**src/rtl/stage_memory.sv**
```systemverilog
// rtl/stage_memory.sv - memory-access pipeline stage: dmem loads/stores, byte lanes, load extension, forwarding
package cpu_common;
  typedef logic [31:0] word_t;
  typedef logic [4:0]  regaddr_t;
  typedef enum logic [1:0] {MA_X = 2'd0, MA_LOAD = 2'd1, MA_STORE = 2'd2} ma_mode_t;
  typedef enum logic [2:0] {MA_SIZE_B, MA_SIZE_H, MA_SIZE_W, MA_SIZE_BU, MA_SIZE_HU} ma_size_t;
  typedef enum logic [1:0] {WB_SRC_ALU, WB_SRC_MEM, WB_SRC_PC} wb_src_t;
  localparam word_t NOP_PC       = 32'h0000_0000;
  localparam word_t NOP_IR       = 32'h0000_0013;
  localparam logic  NOP_WB_VALID = 1'b0;
endpackage

module stage_memory
  import cpu_common::*;
(
  input  logic     clk_i,
  input  logic     reset_i,
  input  word_t    pc_i,
  input  word_t    ir_i,
  input  word_t    ma_addr_i,
  input  ma_mode_t ma_mode_i,
  input  ma_size_t ma_size_i,
  input  word_t    ma_data_i,
  input  wb_src_t  wb_src_i,
  input  word_t    wb_data_i,
  input  logic     wb_valid_i,
  output logic     dmem_req_o,
  output logic     dmem_we_o,
  output word_t    dmem_addr_o,
  output logic [3:0] dmem_wmask_o,
  output word_t    dmem_wdata_o,
  input  logic     dmem_gnt_i,
  input  logic     dmem_rvalid_i,
  input  word_t    dmem_rdata_i,
  output logic     stall_async_o,
  output regaddr_t wb_addr_async_o,
  output word_t    wb_data_async_o,
  output logic     wb_ready_async_o,
  output logic     wb_valid_async_o,
  output logic     empty_async_o,
  output logic     misaligned_o,
  output word_t    pc_o,
  output word_t    ir_o,
  output regaddr_t wb_addr_o,
  output word_t    wb_data_o,
  output logic     wb_valid_o
);

  typedef enum logic {READY, WAIT_RESP} state_t;

  state_t     state_q, state_d;
  logic [1:0] off, off_q;
  ma_size_t   size_q;
  word_t      hold_pc_q, hold_ir_q;
  logic       misaligned;
  logic       latch_load;
  word_t      shifted, load_data;

  word_t      nxt_pc, nxt_ir, nxt_wb_data;
  regaddr_t   nxt_wb_addr;
  logic       nxt_wb_valid, nxt_misaligned;

  assign off         = ma_addr_i[1:0];
  assign dmem_addr_o = {ma_addr_i[31:2], 2'b00};

  always_comb begin
    misaligned = 1'b0;
    if (ma_mode_i != MA_X) begin
      case (ma_size_i)
        MA_SIZE_H, MA_SIZE_HU: misaligned = off[0];
        MA_SIZE_W:             misaligned = (off != 2'b00);
        default:               misaligned = 1'b0;
      endcase
    end
  end

  // Store data is replicated across lanes so the mask alone selects the target bytes.
  always_comb begin
    dmem_wdata_o = ma_data_i;
    dmem_wmask_o = 4'b1111;
    case (ma_size_i)
      MA_SIZE_B, MA_SIZE_BU: begin
        dmem_wdata_o = {4{ma_data_i[7:0]}};
        dmem_wmask_o = 4'b0001 << off;
      end
      MA_SIZE_H, MA_SIZE_HU: begin
        dmem_wdata_o = {2{ma_data_i[15:0]}};
        dmem_wmask_o = 4'b0011 << off;
      end
      default: begin
        dmem_wdata_o = ma_data_i;
        dmem_wmask_o = 4'b1111;
      end
    endcase
    if (ma_mode_i != MA_STORE) dmem_wmask_o = 4'b0000;
  end

  always_comb begin
    shifted   = dmem_rdata_i >> {off_q, 3'b000};
    load_data = shifted;
    case (size_q)
      MA_SIZE_B:  load_data = {{24{shifted[7]}}, shifted[7:0]};
      MA_SIZE_BU: load_data = {24'h0, shifted[7:0]};
      MA_SIZE_H:  load_data = {{16{shifted[15]}}, shifted[15:0]};
      MA_SIZE_HU: load_data = {16'h0, shifted[15:0]};
      default:    load_data = shifted;
    endcase
  end

  always_comb begin
    state_d          = state_q;
    dmem_req_o       = 1'b0;
    dmem_we_o        = 1'b0;
    stall_async_o    = 1'b0;
    latch_load       = 1'b0;
    wb_addr_async_o  = ir_i[11:7];
    wb_data_async_o  = wb_data_i;
    wb_ready_async_o = !(ma_mode_i == MA_LOAD || wb_src_i == WB_SRC_MEM);
    wb_valid_async_o = wb_valid_i && !misaligned;
    nxt_pc           = NOP_PC;
    nxt_ir           = NOP_IR;
    nxt_wb_addr      = '0;
    nxt_wb_data      = '0;
    nxt_wb_valid     = 1'b0;
    nxt_misaligned   = 1'b0;
    case (state_q)
      READY: begin
        dmem_req_o = (ma_mode_i != MA_X) && !misaligned;
        dmem_we_o  = (ma_mode_i == MA_STORE);
        if (dmem_req_o && !dmem_gnt_i) begin
          stall_async_o = 1'b1;
        end else if (dmem_req_o && ma_mode_i == MA_LOAD) begin
          stall_async_o = 1'b1;
          latch_load    = 1'b1;
          state_d       = WAIT_RESP;
        end else begin
          nxt_pc         = pc_i;
          nxt_ir         = ir_i;
          nxt_wb_addr    = ir_i[11:7];
          nxt_wb_data    = wb_data_i;
          nxt_wb_valid   = wb_valid_i && !misaligned;
          nxt_misaligned = misaligned;
        end
      end
      WAIT_RESP: begin
        stall_async_o    = 1'b1;
        wb_addr_async_o  = hold_ir_q[11:7];
        wb_data_async_o  = load_data;
        wb_ready_async_o = dmem_rvalid_i;
        wb_valid_async_o = 1'b1;
        if (dmem_rvalid_i) begin
          nxt_pc       = hold_pc_q;
          nxt_ir       = hold_ir_q;
          nxt_wb_addr  = hold_ir_q[11:7];
          nxt_wb_data  = load_data;
          nxt_wb_valid = 1'b1;
          state_d      = READY;
        end
      end
      default: state_d = READY;
    endcase
    if (reset_i) begin
      dmem_req_o    = 1'b0;
      stall_async_o = 1'b0;
    end
  end

  assign empty_async_o = (state_q == READY) && (pc_i == NOP_PC);

  always_ff @(posedge clk_i or posedge reset_i) begin
    if (reset_i) begin
      state_q      <= READY;
      pc_o         <= NOP_PC;
      ir_o         <= NOP_IR;
      wb_addr_o    <= '0;
      wb_data_o    <= '0;
      wb_valid_o   <= NOP_WB_VALID;
      misaligned_o <= 1'b0;
      hold_pc_q    <= NOP_PC;
      hold_ir_q    <= NOP_IR;
      size_q       <= MA_SIZE_W;
      off_q        <= 2'b00;
    end else begin
      state_q      <= state_d;
      pc_o         <= nxt_pc;
      ir_o         <= nxt_ir;
      wb_addr_o    <= nxt_wb_addr;
      wb_data_o    <= nxt_wb_data;
      wb_valid_o   <= nxt_wb_valid;
      misaligned_o <= nxt_misaligned;
      if (latch_load) begin
        hold_pc_q <= pc_i;
        hold_ir_q <= ir_i;
        size_q    <= ma_size_i;
        off_q     <= off;
      end
    end
  end

endmodule

```
**config.mk**
```make
export PLATFORM = ihp-sg13g2
export DESIGN_NAME = stage_memory
export DESIGN_NICKNAME = d
export VERILOG_FILES = /design/src/rtl/stage_memory.sv
export SDC_FILE = /design/constraint.sdc
export NUM_CORES = 1
export LEC_CHECK = 0
export BUFFER_PORTS_ARGS = -buffer_cell sg13g2_buf_2
export CORE_MARGIN = 20
export CORE_UTILIZATION = 50
export CTS_CLUSTER_SIZE = 6
export DETAILED_ROUTE_END_ITERATION = 10
export GPL_ROUTABILITY_DRIVEN = 0
export GPL_TIMING_DRIVEN = 0
export HOLD_SLACK_MARGIN = 0.12
export PLACE_DENSITY = 0.92
export SLEW_MARGIN = 5
export SYNTH_ARGS = -nofsm -noshare
export SYNTH_HDL_FRONTEND = slang
export SYNTH_SLANG_ARGS = --single-unit
```
**constraint.sdc**
```tcl
create_clock -name clk_i -period 4.2 [get_ports clk_i]
set_input_delay 0 -clock clk_i [delete_from_list [all_inputs] [get_ports clk_i]]
set_output_delay 0 -clock clk_i [all_outputs]
set_load 0.05 [all_outputs]
```
==> reports/metrics.yaml, run 1 <==
synthTopCellsByArea: "dfrbpq_1 (50%), mux2_1 (11%), o21ai_1 (7.5%), nand2_1 (6.3%), inv_1 (3.4%)"
drv_fanout: 1
drc: 0
insertedDiodeCount: 0
cts_setup_buffers: 0
finalSetupViolCount: 0
nFillCells: 1206
wirelength_mm: 58.6
cts.sinks: 168
worst_pin_slew_ns: 0.745
rr_startpoint: "off_q[1]$_DFFE_PP0P_"
antenna_found_initial: 0
io_buffers: 379
finalCritPeriodShare_pct: 58.7
irDropWorstVdd_mv: 3.03
fin_setup_tns_ns: 0
yosysWarnings: 1
timing.rr.end: "wb_data_o[3]$_DFF_PP0_"
io_pins: 418
maxCapViolCount: 0
synth_flop_cell: "dfrbpq_1"
cts_max_level: 5
regArea_sq_um: 8230
timing.slew.headroom_pct: 70.3
yosys.area.top_type_share_pct: 50.5
cts_tree: "built"
avgSynthCellArea_sq_um: 17.1
hold_viol: 0
synth-seq-cells: 168
p_leak_nw: 748
fmax_mhz: 406
die_y_microns: 221
grt_pass1_vias: 9997
critical_path_class: "primary input to flop"
crit_top_cell: "buf_1"
grt_usage_pct: 15.4
num_tap_cells: 0
crit_path_max_fanout: 8
die_width_microns: 221
cpPeakStageDelay_ns: 0.56
core_area_sq_um: 32000
dp_hpwl_mm: 40.5
grt_max_degree: 17
synth_cell_types: 35
status: "finished with violations"
clock_skew_ns: 0.0164
violations: "max-fanout violations"
dieArea_sq_um: 48700
hp-start: "ir_i[4]"
critPathLaunchType: "primary input"
synth.cell_area_sq_um: 16300
route.antenna.remaining_nets: 0
grt_overflow_total: 0
yosysTopAreaCell: "dfrbpq_1"
drive_gt1_share_pct: 30.0
reg2reg_depth: 12
vias: 10255
nets: 1812
syn-instance-count: 953
vias_per_cell: 6.35
worstPathRequired_ns: 4.45
cp_cell_sequence: "dlygate4sd3_1, buf_8, buf_1, nor2_1, a22oi_1, and3_2, or2_1, buf_16, buf_1, buf_16, buf_1, o21ai_1, dlygate4sd3_1"
clockRootBuffer: "buf_8"
drt_pass1_iterations: 5
hold_class: "primary input to flop"
area_delta_synth_final_pct: 48.4
slowest_stage: "buf_1"
fin_crit_ns: 2.47
multi_input_area_sq_um: 6090
start_util_pct: 51.0
worst_slack_ns: 1.73
wl_per_cell_microns: 36.3
p_per_area_nw_per_um2: 236
cts_buffers: 49
hold_end: "ir_o[4]$_DFF_PP1_"
rows: 47
grt_pass1_wl_mm: 82.9
slew_viol_final: 0
grt_setup_unrepaired: "no"
rrSetupSlack_ns: 1.89
path_clk_slew_ns: 0.03
drt-initial-drc-count: 891
whs_path_depth: 3
clock_latency_ns: 0.38
crit_arrival_ns: 2.71
pre_cts_ws_ns: 2.10
synth-seq-area-share_pct: 50.5
cts_buffer_depth: 3
cp-end-kind: "flop"
[timing repair]
action,CTS,global route
hold buffers,140,0
endpoints found under the hold margin,166,0
resized for setup,0,0
[synth_stat cells, types with 4 or more instances]
cell type,instances
dfrbpq_1,168
nand2_1,141
o21ai_1,134
inv_1,101
mux2_1,99
buf_1,68
a21oi_1,33
a22oi_1,32
or2_1,18
nand2b_1,15
and2_1,14
a221oi_1,13
buf_2,13
buf_4,13
and3_1,10
nor2_1,10
buf_16,9
buf_8,9
nor4_1,9
nand3_1,8
a21o_1,7
nor2b_1,6
nor2b_2,4
nor3_1,4
[per-layer routing]
metal / vias to the layer above / routed length, microns / track usage [%]
Metal5: - / 63 / 0
Metal4: 16 / 4540 / 1.78
Metal3: 682 / 24500 / 22.3
Metal2: 4958 / 29500 / 40.0
Metal1: 4599 / - / -
[layout by cell type (no fill, tap or decap), types with 2 or more instances in the layout]
master / synthesis / routed
buf_8: 9 / 42
buf_1: 68 / 152
inv_1: 101 / 109
nand2_1: 141 / 141
a21oi_2: 2 / 2
and3_1: 10 / 10
mux2_1: 99 / 99
buf_2: 13 / 392
a21o_1: 7 / 7
nand3_1: 8 / 8
a221oi_1: 13 / 13
a22oi_1: 32 / 32
nor2_2: 3 / 3
nor2_1: 10 / 10
nor4_1: 9 / 9
nor3_1: 4 / 4
nand2b_1: 15 / 15
and2_1: 14 / 14
dlygate4sd3_1: 0 / 140
nand4_1: 2 / 2
tielo: 1 / 2
nor2b_2: 4 / 4
o21ai_1: 134 / 134
buf_16: 9 / 25
dfrbpq_1: 168 / 168
a21oi_1: 33 / 33
nor2b_1: 6 / 6
buf_4: 13 / 13
or2_1: 18 / 18
[stage by stage]
| step | power (W) | area (sq um) | utilization [%] | hold WS (ns) | std cells |
|---|---|---|---|---|---|
| finish | 0.00571 | 24200 | 75.7 | 0.171 | 1614 |
| global placement | 0.00380 | 19800 | 61.8 | 0.150 | 1333 |
| global route | 0.00586 | 24200 | 75.7 | 0.148 | 1614 |
| floorplan | 0.00345 | 16300 | - | 0.0809 | 954 |
| detailed placement | 0.00385 | 20400 | 63.7 | 0.156 | 1417 |
| CTS | 0.00564 | 24200 | 75.7 | 0.135 | 1614 |
[final cells by class]
class | count | area share [%]
sequential | 168 | 34.0
timing repair buffer | 603 | 26.2
multi-input combinational | 570 | 25.2
clock buffer | 49 | 6.22
buffer | 112 | 5.87
inverter | 102 | 2.30
clock inverter | 8 | 0.180
tie | 2 | 0.0600
[logic make-up after synthesis]
logic type / synth area share [%]
buffers and inverters: 12.1
AO/OA/AOI/OAI: 13.3
AND/OR/NAND/NOR: 12.7
other: 0.0445
multiplexers: 11.2
flip-flops: 50.5
XOR/XNOR: 0.0890
[state kept, by name (all words and copies together) (netlist names)]
name	flops
off_q	2
misaligned_o	1
wb_addr_o	4
hold_pc_q	32
hold_ir_q	32
pc_o	32
state_q	1
size_q	3
wb_data_o	32
wb_valid_o	1
ir_o	28
[worst max-delay path, delay by kind of cell]
kind	cells	cell delay [ns]
buf+inv	8	2.09
compound gates	2	0.24
simple gates	3	0.37
[power by group]
part	switching (W)	total [W]	internal, W
sequential	0.0000917	0.00260	0.00251
clock	0.000570	0.00171	0.00114
combinational	0.000835	0.00141	0.000571
total	0.00150	0.00571	0.00422
[worst max-delay path by stage]
stage / from / end / depth (start not counted)
2_1_floorplan: reset_i / hold_ir_q[0]$_DFFE_PP1P_ / 1
3_3_place_gp: reset_i / ir_o[13]$_DFF_PP0_ / 2
3_5_place_dp: ma_size_i[0] / wb_data_o[31]$_DFF_PP0_ / 11
4_1_cts: ma_size_i[1] / wb_data_o[19]$_DFF_PP0_ / 13
5_1_grt: ma_size_i[1] / wb_data_o[15]$_DFF_PP0_ / 13
6_report: ma_size_i[1] / wb_data_o[19]$_DFF_PP0_ / 13
No activity file was read; power rests on OpenSTA's default activity.
==> run 2: changes to the inputs <==
--- a/config.mk
+++ b/config.mk
@@ -7,13 +7,13 @@
 export LEC_CHECK = 0
 export BUFFER_PORTS_ARGS = -buffer_cell sg13g2_buf_2
 export CORE_MARGIN = 20
-export CORE_UTILIZATION = 50
+export CORE_UTILIZATION = 45
 export CTS_CLUSTER_SIZE = 6
 export DETAILED_ROUTE_END_ITERATION = 10
 export GPL_ROUTABILITY_DRIVEN = 0
 export GPL_TIMING_DRIVEN = 0
 export HOLD_SLACK_MARGIN = 0.12
-export PLACE_DENSITY = 0.92
+export PLACE_DENSITY = 0.87
 export SLEW_MARGIN = 5
 export SYNTH_ARGS = -nofsm -noshare
 export SYNTH_HDL_FRONTEND = slang
==> constraint.sdc (replaced) <==
create_clock -name clk_i -period 2.05 [get_ports clk_i]
set_input_delay 0 -clock clk_i [delete_from_list [all_inputs] [get_ports clk_i]]
set_output_delay 0 -clock clk_i [all_outputs]
set_load 0.05 [all_outputs]
==> run 2 against run 1 <==
Net effect:
- the run still ends with max-fanout violations unresolved
- sequential share of layout area is 0.051 points lower
- highest routed layer unchanged
- die area increased by 9.0%
- non-clock buffer count increased by 2
- sequential cell count is the same
- critical path type is now flop to flop
==> reports/metrics.yaml, run 2 (synthesized netlist as in run 1, its figures left out) <==
status: "finished with violations"
violations: "max-fanout violations"
core_area_sq_um: 35200
instances_no_fill: 1616
vias: 10057
reg2reg_depth: 10
worstPathRequired_ns: 2.29
placed_cells: 1418
critical_path_class: "flop to flop"
insertedDiodeCount: 0
worst_pin_slew_ns: 0.404
grt_usage_pct: 14.2
crit_top_cell: "buf_1"
clockRootBuffer: "buf_8"
hold_class: "primary input to async pin"
post-route-cell-area_sq_um: 24200
wl_per_cell_microns: 36.3
wl_metal2_mm: 29.6
crit_family: "buffers and inverters"
grt_pass1_vias: 9846
io_pins: 418
slowest_stage: "dlygate4sd3_1"
nets: 1814
cts_buffers: 49
crit_arrival_ns: 2.13
p_per_area_nw_per_um2: 480
grt_setup_unrepaired: "no"
finalSetupViolCount: 0
path_clk_slew_ns: 0.03
vias_per_cell: 6.22
critPathLaunchType: "flop"
num_tap_cells: 0
mostFrequentLayoutCells: "buf_2 (398), dfrbpq_1 (168), buf_1 (147), nand2_1 (141), dlygate4sd3_1 (141)"
timing.slew.headroom_pct: 83.9
final_common_cell: "buf_2"
cp-end-kind: "flop"
dp_hpwl_mm: 40.9
wirelength_mm: 58.6
cpPeakStageDelay_ns: 0.40
fin_crit_ns: 1.89
cts_tree: "built"
grt_max_degree: 17
drive_gt1_share_pct: 30.4
p_leak_nw: 942
antenna_found_initial: 0
grt_overflow_total: 0
finalCritPeriodShare_pct: 92.1
fin_hold_ws_ns: 0.147
crit_path_max_fanout: 8
clock_skew_ns: 0.00735
hold_viol: 0
die_width_microns: 230
drc: 0
cts_setup_buffers: 0
dr_wl_metal4_mm: 4.40
irDropWorstVdd_mv: 58.1
io_buffers: 379
cp_cell_sequence: "buf_8, and2_1, buf_2, buf_1, buf_2, buf_1, buf_1, nand2_1, o21ai_1, dlygate4sd3_1"
fmax_mhz: 529
area_delta_synth_final_pct: 48.6
metal3WireLength_mm: 24.5
cts.sinks: 168
drt-initial-drc-count: 935
drt_pass1_iterations: 5
power.total_w: 0.0116
route.antenna.remaining_nets: 0
start_util_pct: 46.3
die_y_microns: 230
cts_buffer_depth: 3
cts_max_level: 5
clock_latency_ns: 0.37
grt_pass1_wl_mm: 83.0
rows: 49
fin_setup_tns_ns: 0
place_area_sq_um: 20400
drv_fanout: 1
maxCapViolCount: 0
cp.depth: 10
critPathBufInv: 7
slew_viol_final: 0
dieArea_sq_um: 53100
## run 2: final timing paths
| check | start | to | slack [ns] |
|---|---|---|---|
| worst max-delay path | state_q$_DFF_PP0_ | wb_data_o[4]$_DFF_PP0_ | 0.16 |
| worst min register to register | hold_pc_q[29]$_DFFE_PP0P_ | pc_o[29]$_DFF_PP0_ | 0.28 |
| worst max register to register | state_q$_DFF_PP0_ | wb_data_o[4]$_DFF_PP0_ | 0.16 |
| worst min-delay path | reset_i | wb_data_o[6]$_DFF_PP0_ | 0.15 |
| max in group asynchronous | reset_i | hold_pc_q[2]$_DFFE_PP0P_ | 1.19 |
| min in group clk_i | ir_i[4] | ir_o[4]$_DFF_PP1_ | 0.17 |
## run 2: layout make-up
cell class              count  area, sq um
plain buffers             112         1420
clock buffers              49         1500
clock inverters             8         43.5
fillers                  1508        11000
inverters                 102          559
multi-input cells         570         6090
flip-flops and latches    168         8230
tie cells                   2         14.5
repair buffers            605         6370
## run 2: routing by layer
metal | share of wire (%) | vias to the layer above | global-route usage, %
Metal5 | 0.13 | - | 0
Metal4 | 7.5 | 12 | 1.01
Metal3 | 42 | 620 | 20.9
Metal2 | 51 | 4827 | 36.7
Metal1 | - | 4598 | -
## run 2: report_power, final
part           total [W]  internal, W  switching (W)
clock            0.00347      0.00233        0.00115
combinational    0.00285      0.00114        0.00171
sequential       0.00532      0.00514       0.000175
total             0.0116      0.00861        0.00303
## run 2: repair_timing
action,CTS,global route
hold buffers,141,0
endpoints found under the setup margin,2,21
gates resized for setup,1,5
endpoints found under the hold margin,166,0
pin swaps,0,1
## run 2: worst reg2reg max path: cells and delay by family, from the launching register on
kind | cells | stage delay (ns)
AOI/OAI and AO/OA | 1 | 0.05
DFF | 1 | 0.19
buffers and inverters | 7 | 1.37
and+or+nand+nor | 2 | 0.15
## run 2: through the flow
stage | setup WS [ns] | utilization (%)
floorplan | 0.388 | -
global placement | -0.245 | 56.1
detailed placement | -0.0811 | 57.9
CTS | 0.0169 | 68.8
global route | 0.0215 | 68.8
finish | 0.161 | 68.8
==> run 3: changes to the inputs <==
--- a/config.mk
+++ b/config.mk
@@ -5,15 +5,17 @@
 export SDC_FILE = /design/constraint.sdc
 export NUM_CORES = 1
 export LEC_CHECK = 0
-export BUFFER_PORTS_ARGS = -buffer_cell sg13g2_buf_2
+export ABC_AREA = 1
 export CORE_MARGIN = 20
-export CORE_UTILIZATION = 45
+export CORE_UTILIZATION = 50
 export CTS_CLUSTER_SIZE = 6
 export DETAILED_ROUTE_END_ITERATION = 10
+export DONT_BUFFER_PORTS = 1
 export GPL_ROUTABILITY_DRIVEN = 0
 export GPL_TIMING_DRIVEN = 0
 export HOLD_SLACK_MARGIN = 0.12
-export PLACE_DENSITY = 0.87
+export PLACE_DENSITY = 0.79
+export SKIP_LAST_GASP = 1
 export SLEW_MARGIN = 5
 export SYNTH_ARGS = -nofsm -noshare
 export SYNTH_HDL_FRONTEND = slang
==> run 3 against run 2 <==
Net effect:
- the run ends with max-fanout violations, negative setup slack unresolved
- die area decreased by 7.2%
- sequential power increased by 7.3%
- clock-buffer cell count unchanged
- combinational power decreased by 19%
- design area decreased by 6.9%
- worst hold slack got worse by 0.015 ns
- register-to-register slack got worse by 0.08 ns
- critical path depth increased by 3
- critical endpoint is now hold_pc_q[16]$_DFFE_PP0P_
==> reports/metrics.yaml, run 3 <==
status: "finished with violations"
violations: "max-fanout violations, negative setup slack"
fin_setup_tns_ns: -0.0736
dp_hpwl_mm: 39.8
grt_setup_unrepaired: "yes"
instances_no_fill: 1539
dieArea_sq_um: 49300
grt_pass1_vias: 10121
grt_max_degree: 17
synthTopCellsByArea: "dfrbpq_1 (50%), nand2_1 (17%), nand3_1 (6.8%), o21ai_1 (6.0%), inv_1 (3.6%)"
rr_startpoint: "off_q[0]$_DFFE_PP0P_"
hold_class: "primary input to flop"
cts_buffer_depth: 3
timing.slew.headroom_pct: 68.2
wl_per_cell_microns: 38.8
drive_gt1_share_pct: 8.32
slowest_stage: "dlygate4sd3_1"
num_tap_cells: 0
yosysTopAreaCell: "dfrbpq_1"
cts_setup_buffers: 0
io_pins: 418
cp-end-kind: "flop"
metal3WireLength_mm: 25.7
drc: 0
drv_fanout: 1
grt_pass1_wl_mm: 85.9
synth_most_common_cell: "nand2_1"
die_y_microns: 222
p_per_area_nw_per_um2: 511
worstPathRequired_ns: 2.28
cp.depth: 13
rrSetupSlack_ns: 0.08
avgSynthCellArea_sq_um: 14.3
crit_arrival_ns: 2.35
synth_cell_types: 29
crit_family: "buffers and inverters"
cts.sinks: 168
hold_viol: 0
area_delta_synth_final_pct: 36.2
core_area_sq_um: 32200
dr_wl_metal4_mm: 5.30
drt_pass1_iterations: 5
wirelength_mm: 59.7
maxCapViolCount: 0
final_common_cell: "nand2_1"
drt-initial-drc-count: 789
yosysWarnings: 1
synth-seq-area-share_pct: 49.7
fmax_mhz: 471
route.antenna.remaining_nets: 0
crit_top_cell: "dlygate4sd3_1"
antenna_found_initial: 0
crit_path_max_fanout: 8
whs_path_depth: 2
p_leak_nw: 845
yosys.area.top_type_share_pct: 49.7
cpPeakStageDelay_ns: 0.42
worst_slack_ns: -0.0736
finalSetupViolCount: 1
reg2reg_depth: 11
placed_cells: 1255
slew_viol_final: 0
synth-seq-cells: 168
path_clk_slew_ns: 0.03
fin_crit_ns: 2.12
irDropWorstVdd_mv: 12.4
worst_pin_slew_ns: 0.798
rows: 47
die_width_microns: 222
hp-start: "ir_i[4]"
io_buffers: 0
vias: 10216
grt_overflow_total: 0
critPathLaunchType: "primary input"
synth_flop_cell: "dfrbpq_1"
start_util_pct: 51.4
nFillCells: 1314
cts_tree: "built"
wl_metal2_mm: 28.6
crit_start: "ma_mode_i[1]"
insertedDiodeCount: 0
finalCritPeriodShare_pct: 104
nets: 1737
clock_latency_ns: 0.38
vias_per_cell: 6.64
clockRootBuffer: "buf_8"
synth_common_cells: "nand2_1 (392), dfrbpq_1 (168), nand3_1 (125), o21ai_1 (110), inv_1 (109)"
critPathBufInv: 8
mostFrequentLayoutCells: "nand2_1 (387), dlygate4sd3_1 (227), dfrbpq_1 (168), buf_1 (160), nand3_1 (125)"
clock_skew_ns: 0.0142
top_layer: "Metal5"
synth.cell_area_sq_um: 16600
syn-instance-count: 1157
cp_cell_sequence: "dlygate4sd3_1, inv_2, nand2_1, dlygate4sd3_1, nor3_2, nor2b_2, buf_8, buf_2, buf_8, buf_1, nand2_1, dlygate4sd3_1, o21ai_1"
grt_usage_pct: 15.9
critical_path_class: "primary input to flop"
cts_buffers: 49
cts_max_level: 5
-- run 3: changes by cell type after synthesis, sizes merged, moves of 14 or more --
cell    change
o21ai      -24
nand2     +256
a22oi      -24
inv        +14
mux2       -86
or2        -18
a21oi      -17
nand2b     +22
nand3     +117
-- run 3: worst paths after layout --
| path | to |
|---|---|
| max | hold_pc_q[16]$_DFFE_PP0P_ |
| min | hold_ir_q[4]$_DFFE_PP1P_ |
| max reg2reg | wb_data_o[4]$_DFF_PP0_ |
| min reg2reg | ir_o[4]$_DFF_PP1_ |
| max in group asynchronous | hold_pc_q[20]$_DFFE_PP0P_ |
| min in group asynchronous | wb_data_o[0]$_DFF_PP0_ |
-- run 3: final cells by class --
class	count	area [sq um]	share of cell area, %
Clock buffer	49	1500	6.67
Sequential cell	168	8230	36.5
Clock inverter	8	43.5	0.193
Tie cell	2	14.5	0.0644
Inverter	116	660	2.93
Buffer	118	1380	6.10
Timing Repair Buffer	324	4420	19.6
Multi-Input combinational cell	754	6300	27.9
-- run 3: worst register-to-register path: cells and delay by family (launching register included) --
family | cells | stage delay, ns
simple gates | 4 | 0.27
buf+inv | 7 | 1.40
flops | 1 | 0.19
-- run 3: power by group --
part	total [W]	switching [W]	internal (W)
clock	0.00352	0.00119	0.00233
sequential	0.00571	0.000583	0.00512
combinational	0.00230	0.00142	0.000884
-- run 3: what timing repair did --
| item | CTS | global route |
|---|---|---|
| hold buffers | 227 | 0 |
| endpoints found under the setup margin | 0 | 18 |
| gates resized for setup | 0 | 12 |
| hold endpoints to repair | 170 | 0 |
-- run 3: kinds of logic after synthesis --
| kind of cell | count (synthesis) | share of synthesized area [%] |
|---|---|---|
| compound gates | 136 | 7.57 |
| other cells | 1 | 0.0438 |
| buf+inv | 234 | 12.3 |
| simple gates | 605 | 29.0 |
| flops | 168 | 49.7 |
| mux | 13 | 1.42 |
-- run 3: layer usage --
| layer | up-vias | global-route usage (%) |
|---|---|---|
| Metal1 | 4503 | - |
| Metal2 | 4969 | 39.5 |
| Metal3 | 724 | 24.0 |
| Metal4 | 20 | 1.96 |
| Metal5 | - | 0.0927 |
-- run 3: metrics by stage --
stage | utilization [%] | setup WS [ns] | power, W | hold slack (ns) | cell area (sq um)
2_1_floorplan | - | 0.388 | 0.00701 | 0.0738 | 16600
3_3_place_gp | 51.4 | -0.167 | 0.00739 | 0.0800 | 16600
3_5_place_dp | 53.6 | 0.424 | 0.00749 | 0.0840 | 17300
4_1_cts | 69.9 | 0.0406 | 0.0113 | 0.120 | 22500
5_1_grt | 70.0 | -0.101 | 0.0119 | 0.124 | 22600
6_report | 70.0 | -0.0736 | 0.0115 | 0.132 | 22600
